## src/rtl/traffic_conflict_monitor.sv

```systemverilog
// Independent safety monitor for traffic_control_system outputs: detects conflicting greens,
// illegal phase-count stepping and all-dark stalls, then latches a coded fault until cleared.
module traffic_conflict_monitor #(
  parameter int unsigned ARM_CYCLES = 4,   // 1..255
  parameter int unsigned PERSIST    = 2,   // 1..15
  parameter int unsigned DARK_LIMIT = 32   // 1..255
) (
  input  logic       clk,
  input  logic       rst,
  input  logic [3:0] count,
  input  logic       North_Ped,
  input  logic       North_Left,
  input  logic       North_Fwd,
  input  logic       North_Right,
  input  logic       East_Ped,
  input  logic       East_Left,
  input  logic       East_Fwd,
  input  logic       East_Right,
  input  logic       South_Ped,
  input  logic       South_Left,
  input  logic       South_Fwd,
  input  logic       South_Right,
  input  logic       West_Ped,
  input  logic       West_Left,
  input  logic       West_Fwd,
  input  logic       West_Right,
  input  logic       clr_fault,
  output logic       armed,
  output logic       fault,
  output logic [2:0] fault_code,
  output logic       flash_req
);

  typedef enum logic [1:0] {
    S_ARMING  = 2'd0,
    S_MONITOR = 2'd1,
    S_FAULT   = 2'd2
  } state_e;

  typedef enum logic [2:0] {
    CODE_NONE = 3'd0,
    CODE_AXIS = 3'd1,
    CODE_PED  = 3'd2,
    CODE_STEP = 3'd3,
    CODE_DARK = 3'd4
  } fault_code_e;

  localparam logic [7:0] ARM_LAST     = 8'(ARM_CYCLES - 1);
  localparam logic [3:0] PERSIST_MAX  = 4'(PERSIST);
  localparam logic [3:0] PERSIST_LAST = 4'(PERSIST - 1);
  localparam logic [7:0] DARK_MAX     = 8'(DARK_LIMIT);
  localparam logic [7:0] DARK_LAST    = 8'(DARK_LIMIT - 1);

  state_e      r_state;
  logic [7:0]  r_arm_cnt;
  logic [3:0]  r_ax_cnt;
  logic [3:0]  r_pd_cnt;
  logic [7:0]  r_dk_cnt;
  logic [3:0]  r_prev_count;

  logic        w_ns_veh;
  logic        w_ew_veh;
  logic        w_ax;
  logic        w_pd;
  logic        w_st;
  logic        w_dk;
  logic        w_ax_hit;
  logic        w_pd_hit;
  logic        w_dk_hit;
  logic        w_trigger;
  logic [3:0]  w_ax_next;
  logic [3:0]  w_pd_next;
  logic [7:0]  w_dk_next;
  fault_code_e w_code;

  // Raw conditions on the current inputs.
  assign w_ns_veh = North_Left | North_Fwd | North_Right |
                    South_Left | South_Fwd | South_Right;
  assign w_ew_veh = East_Left  | East_Fwd  | East_Right  |
                    West_Left  | West_Fwd  | West_Right;
  assign w_ax     = w_ns_veh & w_ew_veh;

  // A pedestrian crossing conflicts with its own approach and with the opposing left turn.
  assign w_pd = (North_Ped & (North_Left | North_Fwd | North_Right | South_Left)) |
                (South_Ped & (South_Left | South_Fwd | South_Right | North_Left)) |
                (East_Ped  & (East_Left  | East_Fwd  | East_Right  | West_Left))  |
                (West_Ped  & (West_Left  | West_Fwd  | West_Right  | East_Left));

  assign w_st = (count != 4'(r_prev_count + 4'd1));

  assign w_dk = ~(North_Ped | North_Left | North_Fwd | North_Right |
                  East_Ped  | East_Left  | East_Fwd  | East_Right  |
                  South_Ped | South_Left | South_Fwd | South_Right |
                  West_Ped  | West_Left  | West_Fwd  | West_Right);

  // Saturating debounce counters; any false cycle restarts them.
  assign w_ax_next = !w_ax ? 4'd0 : (r_ax_cnt >= PERSIST_MAX) ? PERSIST_MAX : r_ax_cnt + 4'd1;
  assign w_pd_next = !w_pd ? 4'd0 : (r_pd_cnt >= PERSIST_MAX) ? PERSIST_MAX : r_pd_cnt + 4'd1;
  assign w_dk_next = !w_dk ? 8'd0 : (r_dk_cnt >= DARK_MAX)    ? DARK_MAX    : r_dk_cnt + 8'd1;

  assign w_ax_hit  = w_ax & (r_ax_cnt >= PERSIST_LAST);
  assign w_pd_hit  = w_pd & (r_pd_cnt >= PERSIST_LAST);
  assign w_dk_hit  = w_dk & (r_dk_cnt >= DARK_LAST);
  assign w_trigger = w_ax_hit | w_pd_hit | w_st | w_dk_hit;

  // NOTE: every variable assigned in always_comb gets a default first, so no latch is inferred.
  always_comb begin
    w_code = CODE_NONE;
    if (w_ax_hit)      w_code = CODE_AXIS;
    else if (w_pd_hit) w_code = CODE_PED;
    else if (w_st)     w_code = CODE_STEP;
    else if (w_dk_hit) w_code = CODE_DARK;
  end

  // NOTE: sequential state uses non-blocking assignments so every register sees pre-edge values.
  always_ff @(posedge clk) begin
    if (rst) begin
      r_state      <= S_ARMING;
      r_arm_cnt    <= 8'd0;
      r_ax_cnt     <= 4'd0;
      r_pd_cnt     <= 4'd0;
      r_dk_cnt     <= 8'd0;
      r_prev_count <= 4'd0;
      armed        <= 1'b0;
      fault        <= 1'b0;
      fault_code   <= CODE_NONE;
      flash_req    <= 1'b0;
    end else begin
      r_prev_count <= count;
      case (r_state)
        S_ARMING: begin
          r_ax_cnt <= 4'd0;
          r_pd_cnt <= 4'd0;
          r_dk_cnt <= 8'd0;
          if (r_arm_cnt >= ARM_LAST) begin
            r_state   <= S_MONITOR;
            r_arm_cnt <= 8'd0;
            armed     <= 1'b1;
          end else begin
            r_arm_cnt <= r_arm_cnt + 8'd1;
          end
        end

        S_MONITOR: begin
          if (w_trigger) begin
            r_state    <= S_FAULT;
            r_ax_cnt   <= 4'd0;
            r_pd_cnt   <= 4'd0;
            r_dk_cnt   <= 8'd0;
            armed      <= 1'b0;
            fault      <= 1'b1;
            flash_req  <= 1'b1;
            fault_code <= w_code;
          end else begin
            r_ax_cnt <= w_ax_next;
            r_pd_cnt <= w_pd_next;
            r_dk_cnt <= w_dk_next;
          end
        end

        S_FAULT: begin
          r_ax_cnt <= 4'd0;
          r_pd_cnt <= 4'd0;
          r_dk_cnt <= 8'd0;
          // Clearing is refused while a conflict is still being driven.
          if (clr_fault && !w_ax && !w_pd) begin
            r_state    <= S_ARMING;
            r_arm_cnt  <= 8'd0;
            fault      <= 1'b0;
            flash_req  <= 1'b0;
            fault_code <= CODE_NONE;
          end
        end

        default: begin
          r_state    <= S_ARMING;
          r_arm_cnt  <= 8'd0;
          r_ax_cnt   <= 4'd0;
          r_pd_cnt   <= 4'd0;
          r_dk_cnt   <= 8'd0;
          armed      <= 1'b0;
          fault      <= 1'b0;
          flash_req  <= 1'b0;
          fault_code <= CODE_NONE;
        end
      endcase
    end
  end

endmodule
```

## config.mk

```make
export PLATFORM = asap7
export DESIGN_NAME = traffic_conflict_monitor
export DESIGN_NICKNAME = d
export VERILOG_FILES = /design/src/rtl/traffic_conflict_monitor.sv
export SDC_FILE = /design/constraint.sdc
export NUM_CORES = 1
export LEC_CHECK = 0
export ABC_AREA = 1
export CORE_MARGIN = 1.2
export CORE_UTILIZATION = 47
export CORNER = TC
export CTS_CLUSTER_DIAMETER = 25
export DETAILED_ROUTE_END_ITERATION = 12
export DONT_BUFFER_PORTS = 1
export GPL_ROUTABILITY_DRIVEN = 0
export PLACE_DENSITY = 0.63
export SYNTH_ARGS = -nofsm -noshare
export SYNTH_HDL_FRONTEND = slang
export SYNTH_SLANG_ARGS = --single-unit
```

## constraint.sdc

```tcl
# times in ps, capacitances in fF
create_clock -name clk -period 426 [get_ports clk]
set_input_delay 0 -clock clk [delete_from_list [all_inputs] [get_ports clk]]
set_output_delay 0 -clock clk [all_outputs]
set_load 2 [all_outputs]
```

* Yosys cells after proc, flatten, opt, wreduce, memory -nomap -nowiden *
Cells that the tools add are included.
Widths: inputs -> output; s select.

operators by class
  bitwise operators = 51
  $lt $le $gt $ge = 7
  $add $sub $neg = 5
  $mul = 0
  div/mod/pow operators = 0
  eq/ne operators = 6
  shift-type cells = 0
  reduce and logical (&&, ||, !) cells = 15
  mux-type cells = 23

operator list
  operator             number
  $or 1x1->1           37
  $pmux 8 s3           1
  $mux 3               6
  $add 8x1->8 const B  2
  $mux 8               2
  $reduce_or 5->1      3
  $add 4x1->4 const B  3
  $reduce_or 4->1      3
  $mux 2               5
  $pmux 3 s3           1
  $reduce_and 3->1     3
  $and 1x1->1          8
  $ge 4x1->1 const B   2
  $ge 4x2->1 const B   2
  $ge 8x2->1 const B   1
  $ge 8x5->1 const B   1
  $ge 8x6->1 const B   1
  $mux 6               1
  $ne 2x2->1 const B   3
  $not 1->1            6
  $pmux 1 s3           2
  $pmux 2 s3           1
  $mux 1               4
  $ne 4x4->1           1
  other kinds (6)      8

storage, ports and cells
  memory bits (read-only) = 0
  memories kept = 0
  latch bits = 0
  flip-flop bits (word level) = 35
  output and inout port bits = 6
  input bits = 23
  RAM bits = 0
  logic and storage cells = 119

* Logic depth before layout (Yosys ltp) *
  word-level depth = 23
  depth in mapped cells = 9
  gate-level depth less buffers = 8

* Worst setup path after synthesis *
No wires, ideal clock.

  path type = reg2reg
  from = reg r_prev_count[1]
  to = reg r_ax_cnt[0]
  period minus slack after synthesis = 252.5 ps
  setup time = 20.7 ps
  required time = 405.3 ps
  arrival time = 231.8 ps
  path slack = 173.5 ps
  stages on the path, launching flop included = 9
  buffers on the path = 1
  cell sequence = DFFHQNx1 -> BUFx6f -> XOR2x1 -> NAND2x1 -> NAND2x2 -> NOR2x2 -> NAND3x2 -> NOR3x2 -> AND4x1

between the ends
  word-level cells in the longest chain between the ends = 5

RTL lines
  item                              line  text
  start, declared                   59    logic [3:0] r_prev_count;
  start signal, assigned            129   r_prev_count <= count;
  $add 4x1->4                       89    assign w_st = (count != 4'(r_prev_count + 4'd1));
  $ne 4x4->1                        89
  $or 1x1->1 (2 in series)          104   assign w_trigger = w_ax_hit | w_pd_hit | w_st | w_dk_hit;
  $reduce_or 5->1 (no source line)  --
  end signal, assigned              155   r_ax_cnt <= w_ax_next;
  end, declared                     56    logic [3:0] r_ax_cnt;

No other way between the ends.
A chain may end at the register's enable or synchronous reset.

* Final worst setup path *
Same ends and word-level chain as after synthesis.

==> qor.yml <==
power_and_ir_drop:
  p_leak_nw: 20.6
  powerDensity_mw_per_mm2: 5860
  totalPowerFinal_w: 0.000157
  p_int_w: 0.000113
  peakVddDrop_mv: 1.03
  sw_frac_of_total_pct: 28.0
  pwr-share-comb_pct: 15.5
  p_sw_w: 0.0000440
  sequentialPowerShare_pct: 54.5
  clock_power_share_pct: 29.9
clocking:
  clock_latency_ps: 50
  clock_sinks: 29
  cts_root_buffer: "BUFx2"
  htreeDepth: 2
  post-cts-setup-buffer-count: 0
  cts_tree: "built"
  clockBufferDepth: 2
  path_clk_slew_ps: 30
  numCtsBuffers: 5
yosys:
  yosysSeqAreaShare_pct: 37.7
  synthCells: 169
  synth_ff_type: "DFFHQNx1"
  yosys.area.top_type: "DFFHQNx1"
  ys_types: 24
  ys_warn_count: 1
  synth_most_common_cell: "DFFHQNx1"
  synth.avg_cell_area_um2: 0.133
  synth_top_area_share_pct: 37.7
  synth_area_um2: 22.4
  ys_top_cells_by_area: "DFFHQNx1 38%, NOR2x1 7.8%, OAI21x1 6.8%, AOI21x1 6.2%, NAND2x1 5.9%"
  yosys-top-cells-count: "29 x DFFHQNx1, 27 x INVx1, 20 x NOR2x1, 15 x NAND2x1, 13 x OAI21x1"
  async_reset_ff_share_pct: 0
  ys_ff_latch: 29
grt:
  grt_pass1_wl_um: 620
  grt_pass1_vias: 1525
  gr-usage-all-layers_pct: 5.55
  grt_max_degree: 11
  grt_overflow_total: 0
finish:
  diodes: 0
  final_nets: 236
  area_growth_pct: 19.6
  drive_above_1_share_pct: 29.4
  n_fill_cell: 262
  final_cell_area_um2: 26.8
  post-route-util_pct: 58.0
routing:
  drtIter0Drc: 6
  drt_wl_total_um: 340
  wire_per_inst_um: 1.29
  first_pass_iters: 3
  ant_nets: 0
  drc: 0
  viasPerCell: 5.32
  vias: 1405
die:
  coreArea_um2: 46.3
  dieHeight_um: 9.31
  dieArea_um2: 86.6
  num_io_pins: 29
  fp.dieW_um: 9.31
  core.rowCount: 25
  start_util_pct: 48.4
timing:
  worst_clock_skew_ps: 4.64
  finalSetupViolations: 0
  worst_pin_slew_ps: 92.5
  post-route-min-period_ps: 303
  rsz0062_at_grt: "no"
  drv_slew: 0
  timing.final.crit_share_pct: 71.1
  setup_tns_ps: 0
  slew_headroom_pct: 71.1
  whs_ps: 3.65
  hold_viol_final: 0
  fmax_mhz: 3300
worst_setup_path:
  crit_type: "reg2reg"
  cp.arrival_ps: 341
  required_ps: 464
  path_max_fanout: 10
  start_kind: "flip-flop"
  end_kind: "flip-flop"
placement:
  dp_hpwl_um: 273
  place_area_um2: 23.8
  numPortBuffers: 0
flow_run:
  drv_cap: 0
run_status:
  status: "completed"
min_path:
  min_path_type: "in2reg"
registers in the layout, indices dropped and copies added (netlist names):
register / flops
armed: 1
fault_code: 3
flash_req: 1
r_arm_cnt: 2
r_ax_cnt: 4
r_dk_cnt: 8
r_pd_cnt: 4
r_prev_count: 4
r_state: 2
logic make-up (layout without fill, tap and decap cells):
logic type,Yosys count,after routing,synth area share [%]
AOI/OAI and AO/OA,32,32,15.7
xor gates and xnor gates,6,6,4.42
buffers and inverters,31,68,7.22
DFF,29,29,37.7
other,1,9,0.195
and+or+nand+nor,70,70,34.7
layer usage:
layer  up-vias  share of wire [%]  track usage (%)  routed length [um]
M1         606                  -                -                   -
M3          53                 51             11.3                 172
M5           0                9.1             3.25                  31
M7           -                  0                0                   0
M2         716                 34             10.1                 115
M4          30                6.2             2.52                  21
M6           0                  0                0                   0
cell type report:
class                      count  area (um2)  share of cell area (%)
clock buffer                   7       0.554                    2.07
multi-input combinational    108        12.3                    45.9
timing repair buffer          33        2.41                    8.97
tie                            9       0.394                    1.47
inverter                      27        1.18                    4.40
tap                           50        1.46                    5.43
sequential                    29        8.46                    31.5
clock inverter                 1      0.0729                   0.272
layout by cell type (no fill, tap or decap), types with 3 or more instances in the layout:
cell type / count
NAND2x1: 15
OR4x1: 3
BUFx2: 39
OAI21x1: 13
AO21x1: 7
INVx1: 27
NOR3x1: 5
AND3x1: 3
DFFHQNx1: 29
NOR2x1: 20
AOI21x1: 12
TIELOx1: 9
AND4x1: 3
AND2x2: 10
NAND3x1: 3
critical path, cell delays in order (launching register included):
cell	delay [ps]
DFFHQNx1	93
NOR3x2	34
XOR2x1	33
NOR2x2	19
NAND3x2	18
NOR3x2	34
AND4x1	39
BUFx2	19
metrics by stage:
step / std cells / setup WS (ps)
floorplan: 177 / 173
global placement: 223 / 143
detailed placement: 223 / 136
CTS: 264 / 120
global route: 264 / 114
finish: 264 / 123
power by group through the flow:
stage	sequential, W	combinational, W	clock, W
final	0.0000857	0.0000244	0.0000471
after global routing	0.0000860	0.0000260	0.0000511
after CTS	0.0000858	0.0000246	0.0000484
after detailed placement	0.0000890	0.0000194	0
after global placement	0.0000889	0.0000192	0
after floorplan	0.0000880	0.0000205	0
timing repair:
item                                   in CTS  in global routing
endpoints found under the hold margin      20                  0
hold buffers                               33                  0
gates resized for setup                     0                  0
path summary, 6_finish.rpt:
check                                     start       endpoint  slack, ps  cells past startpoint
worst max-delay path            r_prev_count[1]    r_ax_cnt[0]        123                      7
worst min-delay path                   count[2]  fault_code[2]          4                      5
worst max register to register  r_prev_count[1]    r_ax_cnt[0]        123                      7
worst min register to register      r_dk_cnt[0]    r_dk_cnt[0]         67                      1
(Power assumes the default switching activity.)
